## src/rtl/cp0_intr_ctrl_if.sv

```systemverilog
// Bundles the CP0 mfc0/mtc0 bus, the interrupt source levels and the pipeline
// take/redirect signals that connect the controller to the core.
interface cp0_intr_ctrl_if;
  logic        cp0_we;
  logic [4:0]  cp0_waddr;
  logic [31:0] cp0_wdata;
  logic [4:0]  cp0_raddr;
  logic [31:0] cp0_rdata;
  logic        uart_rx_vld;
  logic        uart_tx_rdy;
  logic        ext_int;
  logic        int_ok;
  logic [31:0] cur_pc;
  logic        irq_take;
  logic [31:0] handler_pc;

  modport master (
    output cp0_we, cp0_waddr, cp0_wdata, cp0_raddr,
    output uart_rx_vld, uart_tx_rdy, ext_int, int_ok, cur_pc,
    input  cp0_rdata, irq_take, handler_pc
  );

  modport slave (
    input  cp0_we, cp0_waddr, cp0_wdata, cp0_raddr,
    input  uart_rx_vld, uart_tx_rdy, ext_int, int_ok, cur_pc,
    output cp0_rdata, irq_take, handler_pc
  );
endinterface

```

## src/rtl/cp0_intr_ctrl.sv

```systemverilog
// Coprocessor-0 interrupt controller: Count/Compare timer, Status, Cause, EPC,
// interrupt take decision and fetch redirect to the ISR base.
module cp0_intr_ctrl #(
  parameter logic [31:0] ISR_BASE = 32'h0000_0000
) (
  input logic            clk,
  input logic            rst,
  cp0_intr_ctrl_if.slave bus
);
  localparam int DATA_W = 32;

  localparam logic [4:0] REG_COUNT   = 5'd9;
  localparam logic [4:0] REG_COMPARE = 5'd11;
  localparam logic [4:0] REG_STATUS  = 5'd12;
  localparam logic [4:0] REG_CAUSE   = 5'd13;
  localparam logic [4:0] REG_EPC     = 5'd14;

  logic [DATA_W-1:0] count;
  logic [DATA_W-1:0] compare;
  logic [DATA_W-1:0] status;
  logic [DATA_W-1:0] epc;
  logic [5:0]        cause_ip;

  logic rx_vld_p1;
  logic tx_rdy_p1;
  logic ext_int_p1;
  logic cmp_hit_p1;
  logic irq_take_p1;

  logic we_count;
  logic we_compare;
  logic we_status;
  logic we_cause;
  logic we_epc;

  logic [5:0]        hw_set;
  logic              take;
  logic [DATA_W-1:0] rdata;

  function automatic logic rise(input logic cur, input logic prev);
    return cur & ~prev;
  endfunction

  always_comb begin
    we_count   = bus.cp0_we && (bus.cp0_waddr == REG_COUNT);
    we_compare = bus.cp0_we && (bus.cp0_waddr == REG_COMPARE);
    we_status  = bus.cp0_we && (bus.cp0_waddr == REG_STATUS);
    we_cause   = bus.cp0_we && (bus.cp0_waddr == REG_CAUSE);
    we_epc     = bus.cp0_we && (bus.cp0_waddr == REG_EPC);
  end

  // Hardware set vector for IP[7:2]; IP5/IP4 have no hardware source.
  always_comb begin
    hw_set    = '0;
    hw_set[5] = cmp_hit_p1;
    hw_set[4] = rise(bus.ext_int, ext_int_p1);
    hw_set[1] = rise(bus.uart_tx_rdy, tx_rdy_p1);
    hw_set[0] = rise(bus.uart_rx_vld, rx_vld_p1);
  end

  always_comb begin
    take = status[0] & (|(cause_ip & status[15:10])) & bus.int_ok & ~irq_take_p1;
  end

  // ---- stage p1: one-cycle history for edge detect, timer match and take ----
  always_ff @(posedge clk) begin
    if (rst) begin
      rx_vld_p1   <= 1'b0;
      tx_rdy_p1   <= 1'b0;
      ext_int_p1  <= 1'b0;
      cmp_hit_p1  <= 1'b0;
      irq_take_p1 <= 1'b0;
    end else begin
      rx_vld_p1   <= bus.uart_rx_vld;
      tx_rdy_p1   <= bus.uart_tx_rdy;
      ext_int_p1  <= bus.ext_int;
      cmp_hit_p1  <= (count == compare);
      irq_take_p1 <= take;
    end
  end

  always_ff @(posedge clk) begin
    if (rst) begin
      count <= '0;
    end else if (we_count) begin
      count <= bus.cp0_wdata;
    end else begin
      count <= count + 1'b1;
    end
  end

  always_ff @(posedge clk) begin
    if (rst) begin
      compare <= '1;
    end else if (we_compare) begin
      compare <= bus.cp0_wdata;
    end
  end

  // A take clears IE even when software writes Status in the same cycle.
  always_ff @(posedge clk) begin
    if (rst) begin
      status <= '0;
    end else begin
      if (we_status) begin
        status <= bus.cp0_wdata;
      end
      if (take) begin
        status[0] <= 1'b0;
      end
    end
  end

  // Hardware sets are OR-ed after the software write so a same-cycle set wins.
  always_ff @(posedge clk) begin
    if (rst) begin
      cause_ip <= '0;
    end else begin
      cause_ip <= (we_cause ? bus.cp0_wdata[15:10] : cause_ip) | hw_set;
    end
  end

  always_ff @(posedge clk) begin
    if (rst) begin
      epc <= '0;
    end else if (take) begin
      epc <= bus.cur_pc;
    end else if (we_epc) begin
      epc <= bus.cp0_wdata;
    end
  end

  always_comb begin
    rdata = '0;
    case (bus.cp0_raddr)
      REG_COUNT:   rdata = count;
      REG_COMPARE: rdata = compare;
      REG_STATUS:  rdata = status;
      REG_CAUSE:   rdata = {16'h0000, cause_ip, 10'b0};
      REG_EPC:     rdata = epc;
      default:     rdata = '0;
    endcase
  end

  assign bus.cp0_rdata  = rdata;
  assign bus.irq_take   = take;
  assign bus.handler_pc = ISR_BASE;

endmodule

```

## src/flat_wrapper.sv

```systemverilog
// flat-port wrapper written by rule: the top's interface ports become plain ports
module cp0_intr_ctrl_flat 
#(
  parameter logic [31:0] ISR_BASE = 32'h0000_0000
)
  (clk, rst, bus_cp0_we, bus_cp0_waddr, bus_cp0_wdata, bus_cp0_raddr, bus_uart_rx_vld, bus_uart_tx_rdy, bus_ext_int, bus_int_ok, bus_cur_pc, bus_cp0_rdata, bus_irq_take, bus_handler_pc);
  cp0_intr_ctrl_if bus_i ();
  input logic clk;
  input logic rst;
  input wire logic [$bits(bus_i.cp0_we)-1:0] bus_cp0_we;
  input wire logic [$bits(bus_i.cp0_waddr)-1:0] bus_cp0_waddr;
  input wire logic [$bits(bus_i.cp0_wdata)-1:0] bus_cp0_wdata;
  input wire logic [$bits(bus_i.cp0_raddr)-1:0] bus_cp0_raddr;
  input wire logic [$bits(bus_i.uart_rx_vld)-1:0] bus_uart_rx_vld;
  input wire logic [$bits(bus_i.uart_tx_rdy)-1:0] bus_uart_tx_rdy;
  input wire logic [$bits(bus_i.ext_int)-1:0] bus_ext_int;
  input wire logic [$bits(bus_i.int_ok)-1:0] bus_int_ok;
  input wire logic [$bits(bus_i.cur_pc)-1:0] bus_cur_pc;
  output wire logic [$bits(bus_i.cp0_rdata)-1:0] bus_cp0_rdata;
  output wire logic [$bits(bus_i.irq_take)-1:0] bus_irq_take;
  output wire logic [$bits(bus_i.handler_pc)-1:0] bus_handler_pc;
  assign bus_i.cp0_we = bus_cp0_we;
  assign bus_i.cp0_waddr = bus_cp0_waddr;
  assign bus_i.cp0_wdata = bus_cp0_wdata;
  assign bus_i.cp0_raddr = bus_cp0_raddr;
  assign bus_i.uart_rx_vld = bus_uart_rx_vld;
  assign bus_i.uart_tx_rdy = bus_uart_tx_rdy;
  assign bus_i.ext_int = bus_ext_int;
  assign bus_i.int_ok = bus_int_ok;
  assign bus_i.cur_pc = bus_cur_pc;
  assign bus_cp0_rdata = bus_i.cp0_rdata;
  assign bus_irq_take = bus_i.irq_take;
  assign bus_handler_pc = bus_i.handler_pc;
  cp0_intr_ctrl #(.ISR_BASE(ISR_BASE)) u_core (.clk(clk), .rst(rst), .bus(bus_i));
endmodule
```

## config.mk

```make
export PLATFORM = ihp-sg13g2
export DESIGN_NAME = cp0_intr_ctrl_flat
export DESIGN_NICKNAME = d
export VERILOG_FILES = /design/src/rtl/cp0_intr_ctrl_if.sv /design/src/rtl/cp0_intr_ctrl.sv /design/src/flat_wrapper.sv
export SDC_FILE = /design/constraint.sdc
export NUM_CORES = 1
export LEC_CHECK = 0
export BUFFER_PORTS_ARGS = -buffer_cell sg13g2_buf_2
export CELL_PAD_IN_SITES_DETAIL_PLACEMENT = 0
export CELL_PAD_IN_SITES_GLOBAL_PLACEMENT = 1
export CORE_MARGIN = 24
export CORE_UTILIZATION = 45
export CTS_CLUSTER_DIAMETER = 120
export DETAILED_ROUTE_END_ITERATION = 8
export PLACE_DENSITY_LB_ADDON = 0.1
export SYNTH_ARGS = -nofsm -noshare
export SYNTH_HDL_FRONTEND = slang
export SYNTH_SLANG_ARGS = --single-unit
```

## constraint.sdc

```tcl
create_clock -name clk -period 1.49 [get_ports clk]
set_input_delay 0.298 -clock clk [delete_from_list [all_inputs] [get_ports clk]]
set_output_delay 0.298 -clock clk [all_outputs]
set_load 0.1 [all_outputs]
```

; Yosys cells after proc, flatten, opt, wreduce, memory -nomap -nowiden
; Cells that the tools add are included.
[totals]
in_bits = 81
regBits = 139
out_inout_bits = 65
word_cells = 48
[op_classes]
bitwise_logic = 12
n_eq_ne = 11
muxes = 5
add_sub_neg = 1
reduce_logical = 8
[op_table]
columns = cell, count
row1 = case mux 32 bit (5 select lines), 1
row2 = 2-to-1 mux 32 bit, 3
row3 = equality test 5 x 4 -> 1 bit (second input constant), 10
row4 = adder 32 x 1 -> 32 bit (second input constant), 1
row5 = equality test 32 bit, 1
row6 = AND 1 bit, 6
row7 = AND 6 bit, 1
row8 = 2-to-1 mux 6 bit, 1
row9 = bitwise OR 6 bit, 1
row10 = OR reduction 6 bit, 1
row11 = logical AND 1 bit, 5
row12 = inverter 1 bit, 4
row13 = nonzero test 2 bit, 1
row14 = OR reduction 2 bit, 1

; Logic depth before layout (Yosys ltp)
; Gate-level depths: netlist (run 1).
[logic_depth]
ltp_word = 6
mapped_depth = 8
ltp_nobuf = 6

; Worst setup path before layout (run 1)
; OpenSTA, ideal clock, no wires.
[synth_timing]
path_type = input port to output port
from = input port bus_cp0_raddr[3]
to = output port bus_cp0_rdata[17]
n_path_buf = 2
stages = 7
t_arrival_ns = 1.541
path_slack_ns = -0.349
required_time_ns = 1.192
path_cell_list = nor2b_1 > nand2_1 > nor2_1 > buf_2 > buf_2 > a22oi_1 > a21oi_1
[synth_between]
elab_chain_cells = 2
word_cells_on_any_way = 6
classes_between = 5 x eq/ne / 1 x mux
[synth_rtl]
columns = element, line_no
row1 = "start, declared", flat_wrapper.sv:13  ; input wire logic [$bits(bus_i.cp0_raddr)-1:0] bus_cp0_raddr;
row2 = equality test 5 x 4 -> 1 bit, cp0_intr_ctrl.sv:135  ; case (bus.cp0_raddr)
row3 = case mux 32 bit (5 select lines) (*), cp0_intr_ctrl.sv:135
row4 = "end, declared", flat_wrapper.sv:19  ; output wire logic [$bits(bus_i.cp0_rdata)-1:0] bus_cp0_rdata;
; Every way passes the cells marked *; elsewhere a longest branch is shown, timed or not.

; Worst setup path after layout (run 1)
[layout_timing]
from = input port bus_cp0_raddr[3]
to = output port bus_cp0_rdata[4]
; The elaborated chain is that of the path after synthesis.

==> results of run 1 <==
-- cell type report --
cell class | instances | area share
Multi-Input combinational cell | 677 | 0.335
Sequential cell | 139 | 0.326
Clock buffer | 49 | 0.0717
Timing Repair Buffer | 281 | 0.202
Clock inverter | 11 | 0.00286
Inverter | 9 | 0.00312
Tie cell | 171 | 0.0592
-- metal layers --
metal | vias up | share of wire | global-route usage
Metal5 | - | 0 | 0
Metal4 | 0 | 0.018 | 0
Metal3 | 134 | 0.46 | 0.160
Metal2 | 3501 | 0.52 | 0.228
Metal1 | 3974 | - | -
-- sequential cells by signal, indices dropped and copies added (netlist names) --
signal / flops
u_core.compare: 32
u_core.count: 32
u_core.epc: 32
u_core.status: 32
u_core.cause_ip: 6
u_core.cmp_hit_p1: 1
u_core.ext_int_p1: 1
u_core.irq_take_p1: 1
u_core.rx_vld_p1: 1
u_core.tx_rdy_p1: 1
-- critical path, stage by stage --
cell            delay (ps)
sg13g2_buf_16           50
sg13g2_nor2b_2         110
sg13g2_nand2_2          60
sg13g2_nor2_2          100
sg13g2_buf_2           100
sg13g2_buf_8            90
sg13g2_buf_8            80
sg13g2_a22oi_1          80
sg13g2_a21oi_2         120
sg13g2_buf_16          120
-- synth_stat cells (all sizes together) --
cell type  instances  share of area
buf              129          0.081
tiehi              1        0.00049
dfrbpq           139           0.46
nand2b            40          0.024
nor2b             10         0.0061
xnor2             43          0.042
nand2            106          0.052
tielo              1        0.00049
and3               3         0.0026
and4               2         0.0019
xor2              18          0.018
a21oi             88          0.054
o21ai             31          0.019
and2               8         0.0049
nor2              93          0.045
nor4               9         0.0088
nand3b             1        0.00085
a221oi            26          0.025
inv                9         0.0033
a22oi             35          0.025
mux2              40          0.049
nor3              54          0.034
or4                6         0.0060
nand4             20          0.015
nand3             44          0.027
-- timing repair --
item	4_1_cts	5_1_grt
hold buffers	0	0
hold endpoints to repair	0	0
resized for setup	17	37
pin swaps	18	37
endpoints found under the setup margin	32	66
setup buffers	8	10
-- through the flow --
| stage | hold slack, ps | TNS (ps) | instance area, um2 | setup WS, ps | cells |
|---|---|---|---|---|---|
| floorplan | 272 | -716 | 16400 | -119 | 1125 |
| global placement | 286 | -1370 | 18900 | -85.8 | 1262 |
| detailed placement | 290 | -1430 | 18900 | -91.6 | 1262 |
| CTS | 62.2 | -671 | 20600 | -55.2 | 1328 |
| global route | 59.5 | -1820 | 21000 | -110 | 1337 |
| finish | 86.0 | -124 | 21000 | -30.1 | 1337 |
-- logic make-up after synthesis --
kind of cell              after synthesis
AOI/OAI and AO/OA                     180
xor gates and xnor gates               61
buffers and inverters                 138
DFF                                   139
muxes                                  40
other                                   2
and+or+nand+nor                       396
-- power by group --
group	total (mW)	switching, mW	internal [mW]
Clock	4.62	1.41	3.20
Combinational	1.02	0.642	0.374
Sequential	5.03	0.0263	5.00
-- path summary, 6_finish.rpt --
path | to | slack (ps) | depth (start not counted)
worst max-delay path | bus_cp0_rdata[4] | -30 | 10
worst min-delay path | u_core.ext_int_p1 | 90 | 2
worst min register to register | u_core.status[16] | 300 | 2
worst max register to register | u_core.epc[7] | 110 | 12
==> metrics.log, run 1 <==
INFO  metric num-nets-final = between 1000 and 1500
INFO  metric post_route_cells_drive_above_1_share = 0.212
INFO  metric worst-endpoint-required = ~1200 ps
INFO  metric place.gp.congestion = between 0.5 and 0.6
INFO  metric drtIter0Drc = 372
INFO  metric ioPinCount = around 150
INFO  metric n_fill_cell = 1612
INFO  metric core_area = between 30000 and 40000 um2
INFO  metric starting_density_of_the_core = 0.462
INFO  metric multiInputGateArea = 7030 um2
INFO  metric cts_htree_levels = 5
INFO  metric cts.path.max_buffers = 3
INFO  metric ys.warnings.count = 1
INFO  metric dr.pass1.iters = 4
INFO  metric maxClockFrequency = about 660 MHz
INFO  metric critical_path.startpoint = bus_cp0_raddr[3]
INFO  metric critical_path_class = input port to output pin
INFO  metric report.final.slew_viol_count = 0
INFO  metric drv_cap = 0
INFO  metric fanout_violations = 1
INFO  metric final_cell_mix = sg13g2_tiehi, sg13g2_dfrbpq_1, sg13g2_nand2_1, sg13g2_buf_2, sg13g2_buf_1
INFO  metric wl = 37.8 mm
INFO  metric synth-compound-area-share = 0.123
INFO  metric cts_tree = done
INFO  metric layout.area.seq = 6830 um2
INFO  metric violations = fanout limit, setup timing
INFO  metric die_h = between 200 and 250 um
INFO  metric via_count = around 7600
INFO  metric place.port_buffers = approximately 110
INFO  metric wl_metal2 = 19.6 mm
INFO  metric worst-slew-pin-transition = around 290 ps
INFO  metric global_route_wire_length_before_repair = 57.3 mm
INFO  metric rr_startpoint = u_core.status[11]
INFO  metric synthSimpleGateAreaFrac = 0.227
INFO  metric syn_area_per_cell = approximately 16 um2
INFO  metric clk_pin_slew_worst_paths = approximately 30 ps
INFO  metric hp-start = bus_ext_int
INFO  metric finClkSkew = about 6.1 ps
INFO  metric drt-vias-per-instance = approximately 5.7
INFO  metric worstSkewPairLatency = around 380 ps
INFO  metric drc_errors = 0
INFO  metric power_density = between 500 and 600 nW/um2
INFO  metric initial_antenna_violation_count = 0
INFO  metric antennaDiodeCount = 0
INFO  metric yosys.area_share.xor_xnor = 0.0593
INFO  metric area_growth_syn_to_layout = 40.4%
INFO  metric numCtsBuffers = 49
INFO  metric setup_viol = 7
INFO  metric period_minus_slack = 1520 ps
INFO  metric groute.usage.overall = 0.0954
INFO  metric x_dimension_of_the_die = 230 um
INFO  metric tapcell.inserted = 0
INFO  metric max-vdd-ir-drop = around 9.3 mV
INFO  metric crit_fanout = 8
INFO  metric synthCells = approximately 960
INFO  metric outcome = complete, but fails checks
INFO  metric layout.cells.most_common = sg13g2_tiehi
INFO  metric post_synth_num_cell_types = 33
INFO  metric arrival = between 1000 and 1500 ps
INFO  metric first_global_vias = between 8000 and 9000
INFO  metric design.die.area = ~53000 um2
INFO  metric grt_remaining_overflow = 0
INFO  metric start_kind = input port
INFO  metric routed-wl-metal4 = ~680 um
INFO  metric power.total = approximately 11 mW
INFO  metric final_antenna_net_count = 0
INFO  metric grt_setup_unrepaired = true
INFO  metric final_period_utilization = 1.02
INFO  metric synth_seq_area_share = 0.456
INFO  metric largest_family_of_logic_cells_by_synthesized_area = simple AND/OR/NAND/NOR gates
INFO  metric grt_max_degree = 17
INFO  metric holdCritPathClass = input port to flip-flop
INFO  metric cts-root-buf = sg13g2_buf_8
INFO  metric dp_hpwl = between 20 and 30 mm
INFO  metric cts.sink_count = approximately 140
INFO  metric synth_area = between 10000 and 15000 um2
INFO  metric final_worst_slack = -30.1 ps
INFO  metric final_hold_viol_count = 0
INFO  metric synthMuxAreaShare = 0.0486
INFO  metric maxSlewHeadroom = 0.886
INFO  metric fp_rows = 47
INFO  metric cp-end-kind = output pin
INFO  metric wire_per_inst = approximately 28 um
INFO  metric final_util = 0.649
INFO  metric static_leakage = 886 nW
INFO  metric synth.ff_latch_count = 139
INFO  metric metal3_wirelength = approximately 17 mm
Note: power is estimated with default switching activity, not from simulation.
==> run 2: changes to the inputs <==
--- a/config.mk
+++ b/config.mk
@@ -13,6 +13,7 @@
 export CTS_CLUSTER_DIAMETER = 120
 export DETAILED_ROUTE_END_ITERATION = 8
 export PLACE_DENSITY_LB_ADDON = 0.1
+export RECOVER_POWER = 50
 export SYNTH_ARGS = -nofsm -noshare
 export SYNTH_HDL_FRONTEND = slang
 export SYNTH_SLANG_ARGS = --single-unit
==> run 2 against run 1 <==
The run still ends with fanout limit, setup timing unresolved. Global-route usage unchanged. Via count about the same. Worst hold slack better by 3.3 ps. Register-to-register slack hardly changed. Clock-buffer cell count stayed put. Final cell count is the same. Design area fell by 0.36%. Clock power is essentially flat. First-iteration DRC count increased by 0.81%. Combinational power is essentially flat. Non-clock buffer count is the same. Largest power group unchanged.
==> metrics.log, run 2 (synthesis gave the netlist of run 1 again) <==
INFO  metric ioPinCount = 146 (unchanged)
INFO  metric final_period_utilization = 1.02 (-0.00296)
INFO  metric static_leakage = 887 nW (+0.15%)
INFO  metric routed-wl-metal4 = 664 um (-2.8%)
INFO  metric fin_area = 20900 um2 (-0.36%)
INFO  metric outcome = complete, but fails checks
INFO  metric cp-end-kind = output pin
INFO  metric drv_cap = 0 (unchanged)
INFO  metric finClkSkew = 8.77 ps (+2.62 ps)
INFO  metric maxSlewHeadroom = 0.886 (about the same)
INFO  metric dp_hpwl = 29.4 mm (unchanged)
INFO  metric switching_share = 0.195 (about the same)
INFO  metric worst-slew-pin-transition = 286 ps (+0.0694 ps)
INFO  metric metal3_wirelength = 17.5 mm (about the same)
INFO  metric fanout_violations = 1 (unchanged)
INFO  metric groute.usage.overall = 0.0954 (unchanged)
INFO  metric cts_htree_levels = 5 (unchanged)
INFO  metric die_h = 230 um (unchanged)
INFO  metric cp_top_family = buffers and inverters
INFO  metric numCtsBuffers = 49 (unchanged)
INFO  metric worst-endpoint-required = 1190 ps (about the same)
INFO  metric layout.cells.most_common = sg13g2_tiehi
INFO  metric violations = fanout limit, setup timing
INFO  metric wire_per_inst = 28.3 um (about the same)
INFO  metric cts.path.max_buffers = 3 (unchanged)
INFO  metric wl_metal2 = 19.7 mm (about the same)
INFO  metric grt_max_degree = 17 (unchanged)
INFO  metric power.switching = 2.08 mW (about the same)
INFO  metric arrival = 1220 ps (about the same)
INFO  metric cts.sink_count = 139 (unchanged)
INFO  metric period_minus_slack = 1520 ps (-4.41 ps)
INFO  metric drtIter0Drc = 375 (+0.81%)
INFO  metric fp_rows = 47 (unchanged)
INFO  metric cts_tree = done
INFO  metric place_inst = 1262 (unchanged)
INFO  metric placed_area = 18900 um2 (unchanged)
INFO  metric first_global_vias = 8102 (unchanged)
INFO  metric via_count = 7604 (-0.066%)
INFO  metric initial_antenna_violation_count = 0 (unchanged)
INFO  metric final_antenna_net_count = 0 (unchanged)
INFO  metric dr.pass1.iters = 5 (+1)
INFO  metric grt_remaining_overflow = 0 (unchanged)
INFO  metric holdCritPathClass = input port to flip-flop
INFO  metric final-instance-count-excl-fill = 1337 (unchanged)
INFO  metric tapcell.inserted = 0 (unchanged)
INFO  metric critical_path_class = input port to output pin
INFO  metric num-nets-final = 1409 (unchanged)
INFO  metric global_route_wire_length_before_repair = 57.3 mm (unchanged)
INFO  metric crit_buf_inv = 5 (unchanged)
INFO  metric power_density = 510 nW/um2 (+0.32%)
INFO  metric place.gp.congestion = 0.513 (unchanged)
INFO  metric max-vdd-ir-drop = 9.21 mV (-1.1%)
INFO  metric setup_total_negative_slack = -119 ps (+4.51 ps)
INFO  metric antennaDiodeCount = 0 (unchanged)
INFO  metric worstSkewPairLatency = 370 ps (about the same)
INFO  metric max_stage_delay = 120 ps (about the same)
INFO  metric final_worst_slack = -25.7 ps (+4.41 ps)
INFO  metric post-place-ws = -91.6 ps (unchanged)
INFO  metric final_hold_viol_count = 0 (unchanged)
INFO  metric starting_density_of_the_core = 0.462 (unchanged)
INFO  metric final_util = 0.646 (-0.00236)
INFO  metric area_growth_syn_to_layout = 39.9%
INFO  metric clk_pin_slew_worst_paths = 30 ps (about the same)
INFO  metric pwr-share-seq = 0.472 (about the same)
INFO  metric setup_viol = 7 (unchanged)
INFO  metric report.final.slew_viol_count = 0 (unchanged)
INFO  metric start_kind = input port
INFO  metric crit_fanout = 8 (unchanged)
INFO  metric grt_setup_unrepaired = true
INFO  metric wl = 37.8 mm (about the same)
INFO  metric internal_power = 8.57 mW (about the same)
INFO  metric post_route_cells_drive_above_1_share = 0.199 (-0.0135)
INFO  metric place.port_buffers = 113 (unchanged)
INFO  metric cts-hold-fix-buffers = 0 (unchanged)
INFO  metric maxClockFrequency = 660 MHz (+0.29%)
INFO  metric design.die.area = 53000 um2 (unchanged)
INFO  metric power.clock.fraction = 0.433 (about the same)
INFO  metric cp_cell_sequence = buf_16 > nor2b_2 > nand2_2 > nor2_2 > buf_2 > buf_8 > buf_8 > a22oi_1 > a21oi_2 > buf_16
INFO  metric worst_path_max_delay_cell = sg13g2_a21oi_2
INFO  metric power_frac_comb = 0.095 (about the same)
INFO  metric x_dimension_of_the_die = 230 um (unchanged)
INFO  metric cts-root-buf = sg13g2_buf_8
INFO  metric core_area = 32300 um2 (unchanged)
INFO  metric final_cell_mix = sg13g2_tiehi, sg13g2_dfrbpq_1, sg13g2_buf_1, sg13g2_nand2_1
INFO  metric drt-vias-per-instance = 5.69 (about the same)
INFO  metric drc_errors = 0 (unchanged)
[run 2: timing repair]
action | CTS | global route
pin swaps | 18 | 37
setup buffers | 8 | 10
endpoints found under the setup margin | 32 | 66
resized for setup | 17 | 37
[run 2: path summary, 6_finish.rpt]
check | from | to | slack [ps] | cells after the start
max | bus_cp0_raddr[3] | bus_cp0_rdata[4] | -30 | 10
max reg2reg | u_core.status[15] | u_core.epc[7] | 100 | 12
min | bus_ext_int | u_core.ext_int_p1 | 90 | 2
min reg2reg | u_core.status[16] | u_core.status[16] | 300 | 2
[run 2: metal layers]
layer,track usage,share of wire
Metal4,0,0.018
Metal3,0.160,0.46
Metal5,0,0.00048
Metal2,0.228,0.52
[run 2: metrics by stage]
stage / total power [mW] / hold WS (ps)
global placement: 6.02 / 286
detailed placement: 6.03 / 290
floorplan: 5.65 / 272
CTS: 10.7 / 62.2
finish: 10.7 / 89.3
global route: 10.9 / 59.5
[run 2: cell type report]
cell class | count | area (um2)
fill | 1624 | 11400
multi-input combinational | 677 | 7000
sequential | 139 | 6830
timing repair buffer | 281 | 4190
clock buffer | 49 | 1500
tie | 171 | 1240
inverter | 9 | 65.3
clock inverter | 11 | 59.9
[run 2: power groups by stage]
stage	logic (mW)	registers, mW	clock network, mW
finish	1.01	5.03	4.62
global route	1.07	5.03	4.83
CTS	0.982	5.02	4.65
detailed placement	0.967	5.06	0
global placement	0.964	5.06	0
floorplan	0.598	5.05	0
==> run 3: changes to the inputs <==
--- a/config.mk
+++ b/config.mk
@@ -8,8 +8,8 @@
 export BUFFER_PORTS_ARGS = -buffer_cell sg13g2_buf_2
 export CELL_PAD_IN_SITES_DETAIL_PLACEMENT = 0
 export CELL_PAD_IN_SITES_GLOBAL_PLACEMENT = 1
-export CORE_MARGIN = 24
-export CORE_UTILIZATION = 45
+export CORE_MARGIN = 30
+export CORE_UTILIZATION = 40
 export CTS_CLUSTER_DIAMETER = 120
 export DETAILED_ROUTE_END_ITERATION = 8
 export PLACE_DENSITY_LB_ADDON = 0.1
==> run 3 against run 2 <==
The run still ends with fanout limit, setup timing unresolved. Sequential power about the same. Fmax down 2.2%. Power down 0.24%. Sequential cell count unchanged. Clock-buffer cell count unchanged. Clock skew about the same. Via count down 2.1%. Final cell count down 0.15%. Critical path type unchanged.
==> metrics.log, run 3 (synthesis gave the netlist of run 1 again) <==
INFO  metric global_route_wire_length_before_repair = 57.7 mm (+0.72%)
INFO  metric antennaDiodeCount = 0 (unchanged)
INFO  metric worst_case_register_to_register_setup_slack = 50 ps (-50 ps)
INFO  metric final-instance-count-excl-fill = 1335 (-0.15%)
INFO  metric initial_antenna_violation_count = 0 (unchanged)
INFO  metric worst-slew-pin-transition = 287 ps (+0.667 ps)
INFO  metric drc_errors = 0 (unchanged)
INFO  metric grt_remaining_overflow = 0 (unchanged)
INFO  metric period_minus_slack = 1550 ps (+34.0 ps)
INFO  metric violations = fanout limit, setup timing
INFO  metric drt-vias-per-instance = 5.58 (-2.0%)
INFO  metric core_area = 37200 um2 (+15%)
INFO  metric via_count = 7444 (-2.1%)
INFO  metric cts_tree = done
INFO  metric place_inst = 1258 (-0.32%)
INFO  metric wl = 38.5 mm (+1.8%)
INFO  metric cp-end-kind = output pin
INFO  metric design.die.area = 64100 um2 (+21%)
INFO  metric critical_path_class = input port to output pin
INFO  metric crit_fanout = 8 (unchanged)
INFO  metric report.final.slew_viol_count = 0 (unchanged)
INFO  metric final_period_utilization = 1.04 (+0.0228)
INFO  metric fin_hold_ws = 88.3 ps (-1.04 ps)
INFO  metric cts.sink_count = 139 (unchanged)
INFO  metric grt_max_degree = 17 (unchanged)
INFO  metric power_density = 507 nW/um2 (-0.51%)
INFO  metric drv_cap = 0 (unchanged)
INFO  metric placed_area = 18900 um2 (+0.14%)
INFO  metric rr_startpoint = u_core.cause_ip[2]
INFO  metric outcome = complete, but fails checks
INFO  metric setup_viol = 24 (+17)
INFO  metric numCtsBuffers = 49 (unchanged)
INFO  metric grt_setup_unrepaired = true
INFO  metric timing.hold.worst_endpoint = u_core.rx_vld_p1
INFO  metric max-vdd-ir-drop = 12.4 mV (+34%)
INFO  metric fanout_violations = 1 (unchanged)
INFO  metric maxUsedRoutingLayer = Metal4
INFO  metric dp_hpwl = 30.3 mm (+2.9%)
INFO  metric place.gp.congestion = 0.516 (+0.51%)
INFO  metric worstHoldPathCells = 2 (unchanged)
INFO  metric fin_area = 20900 um2 (+0.27%)
INFO  metric num-nets-final = 1407 (-0.14%)
INFO  metric post-place-ws = -273 ps (-182 ps)
INFO  metric drtIter0Drc = 386 (+2.9%)
INFO  metric maxSlewHeadroom = 0.885 (about the same)
INFO  metric layout.cells.most_common = sg13g2_tiehi
INFO  metric maxClockFrequency = 645 MHz (-2.2%)
INFO  metric final_util = 0.563 (-0.0833)
INFO  metric arrival = 1250 ps (+30 ps)
INFO  metric die_h = 253 um (+10%)
INFO  metric reg2reg_to = u_core.epc[15]
INFO  metric holdCritPathClass = input port to flip-flop
INFO  metric routed-wl-metal4 = 463 um (-30%)
INFO  metric cts_htree_levels = 5 (unchanged)
INFO  metric final_cell_mix = sg13g2_tiehi, sg13g2_dfrbpq_1, sg13g2_buf_1, sg13g2_nand2_1, sg13g2_buf_2
INFO  metric final_worst_slack = -59.6 ps (-34.0 ps)
INFO  metric fp_rows = 51 (+8.5%)
INFO  metric metal3_wirelength = 17.3 mm (-0.98%)
INFO  metric n_fill_cell = 2045 (+26%)
INFO  metric static_leakage = 1180 nW (+33%)
INFO  metric cts-root-buf = sg13g2_buf_8
INFO  metric worstSkewPairLatency = 370 ps (about the same)
INFO  metric ioPinCount = 146 (unchanged)
INFO  metric final_hold_viol_count = 0 (unchanged)
INFO  metric groute.usage.overall = 0.0787 (-0.0167)
INFO  metric cts.path.max_buffers = 3 (unchanged)
INFO  metric dr.pass1.iters = 4 (-1)
INFO  metric tapcell.inserted = 0 (unchanged)
INFO  metric worst-endpoint-required = 1190 ps (about the same)
INFO  metric reg2regPathDepth = 14 (+2)
INFO  metric first_global_vias = 7972 (-1.6%)
INFO  metric finClkSkew = 8.61 ps (-0.165 ps)
INFO  metric final_antenna_net_count = 0 (unchanged)
INFO  metric area_growth_syn_to_layout = 40.3%
INFO  metric wl_metal2 = 20.7 mm (+5.5%)
INFO  metric cts-hold-fix-buffers = 0 (unchanged)
INFO  metric start_kind = input port
INFO  metric place.port_buffers = 113 (unchanged)
INFO  metric hp-start = bus_uart_rx_vld
INFO  metric wire_per_inst = 28.8 um (+2.0%)
INFO  metric starting_density_of_the_core = 0.401 (-0.0606)
INFO  metric post_route_cells_drive_above_1_share = 0.204 (+0.00479)
INFO  metric x_dimension_of_the_die = 253 um (+10%)
INFO  metric clk_pin_slew_worst_paths = 20 ps (about the same)
-- run 3: cell count changes in the layout (fill, tap and decap cells not counted), sizes merged --
cell  delta
buf      -2
-- run 3: cell type report --
type,count,area (um2),share of cell area
clock inverters,11,59.9,0.00286
inverters,9,68.9,0.00329
flip-flops and latches,139,6830,0.326
multi-input cells,677,7010,0.335
repair buffers,279,4230,0.202
tie cells,171,1240,0.0592
clock buffers,49,1500,0.0718
-- run 3: repair_timing --
item | in CTS | in global routing
cloned | 0 | 0
endpoints found under the setup margin | 33 | 66
pin swaps | 43 | 14
gates resized for setup | 27 | 28
setup buffers | 12 | 9
-- run 3: report_power, final --
part | total [mW] | switching, mW | internal [mW]
clock network | 4.59 | 1.39 | 3.20
logic | 1.01 | 0.636 | 0.371
registers | 5.03 | 0.0264 | 5.00
-- run 3: worst max path at each step --
stage                      from                 to  cells past startpoint
2_1_floorplan  bus_cp0_raddr[3]  bus_cp0_rdata[10]                      4
3_3_place_gp   bus_cp0_raddr[3]   bus_cp0_rdata[7]                      9
3_5_place_dp   bus_cp0_raddr[3]   bus_cp0_rdata[8]                      9
4_1_cts        bus_cp0_raddr[3]  bus_cp0_rdata[27]                      9
5_1_grt        bus_cp0_raddr[2]   bus_cp0_rdata[4]                      9
6_report       bus_cp0_raddr[2]   bus_cp0_rdata[4]                      9
-- run 3: critical path: stages --
cell and delay (ps):
sg13g2_buf_16 50, sg13g2_inv_8 20, sg13g2_nor4_2 220, sg13g2_buf_8 160, sg13g2_buf_16 90, sg13g2_buf_16 70, sg13g2_a221oi_1 80, sg13g2_a21oi_2 130
sg13g2_buf_16 120
-- run 3: per-stage QoR --
step,total power [mW],setup TNS (ps)
after floorplan,5.65,-716
after global placement,6.04,-7750
after detailed placement,6.04,-6660
after CTS,10.7,-1840
after global routing,10.9,-4270
final,10.6,-1020
-- run 3: per-layer routing --
metal	vias to the layer above	track usage
Metal4	0	0.000400
Metal1	3973	-
Metal5	-	0
Metal3	84	0.128
Metal2	3387	0.192
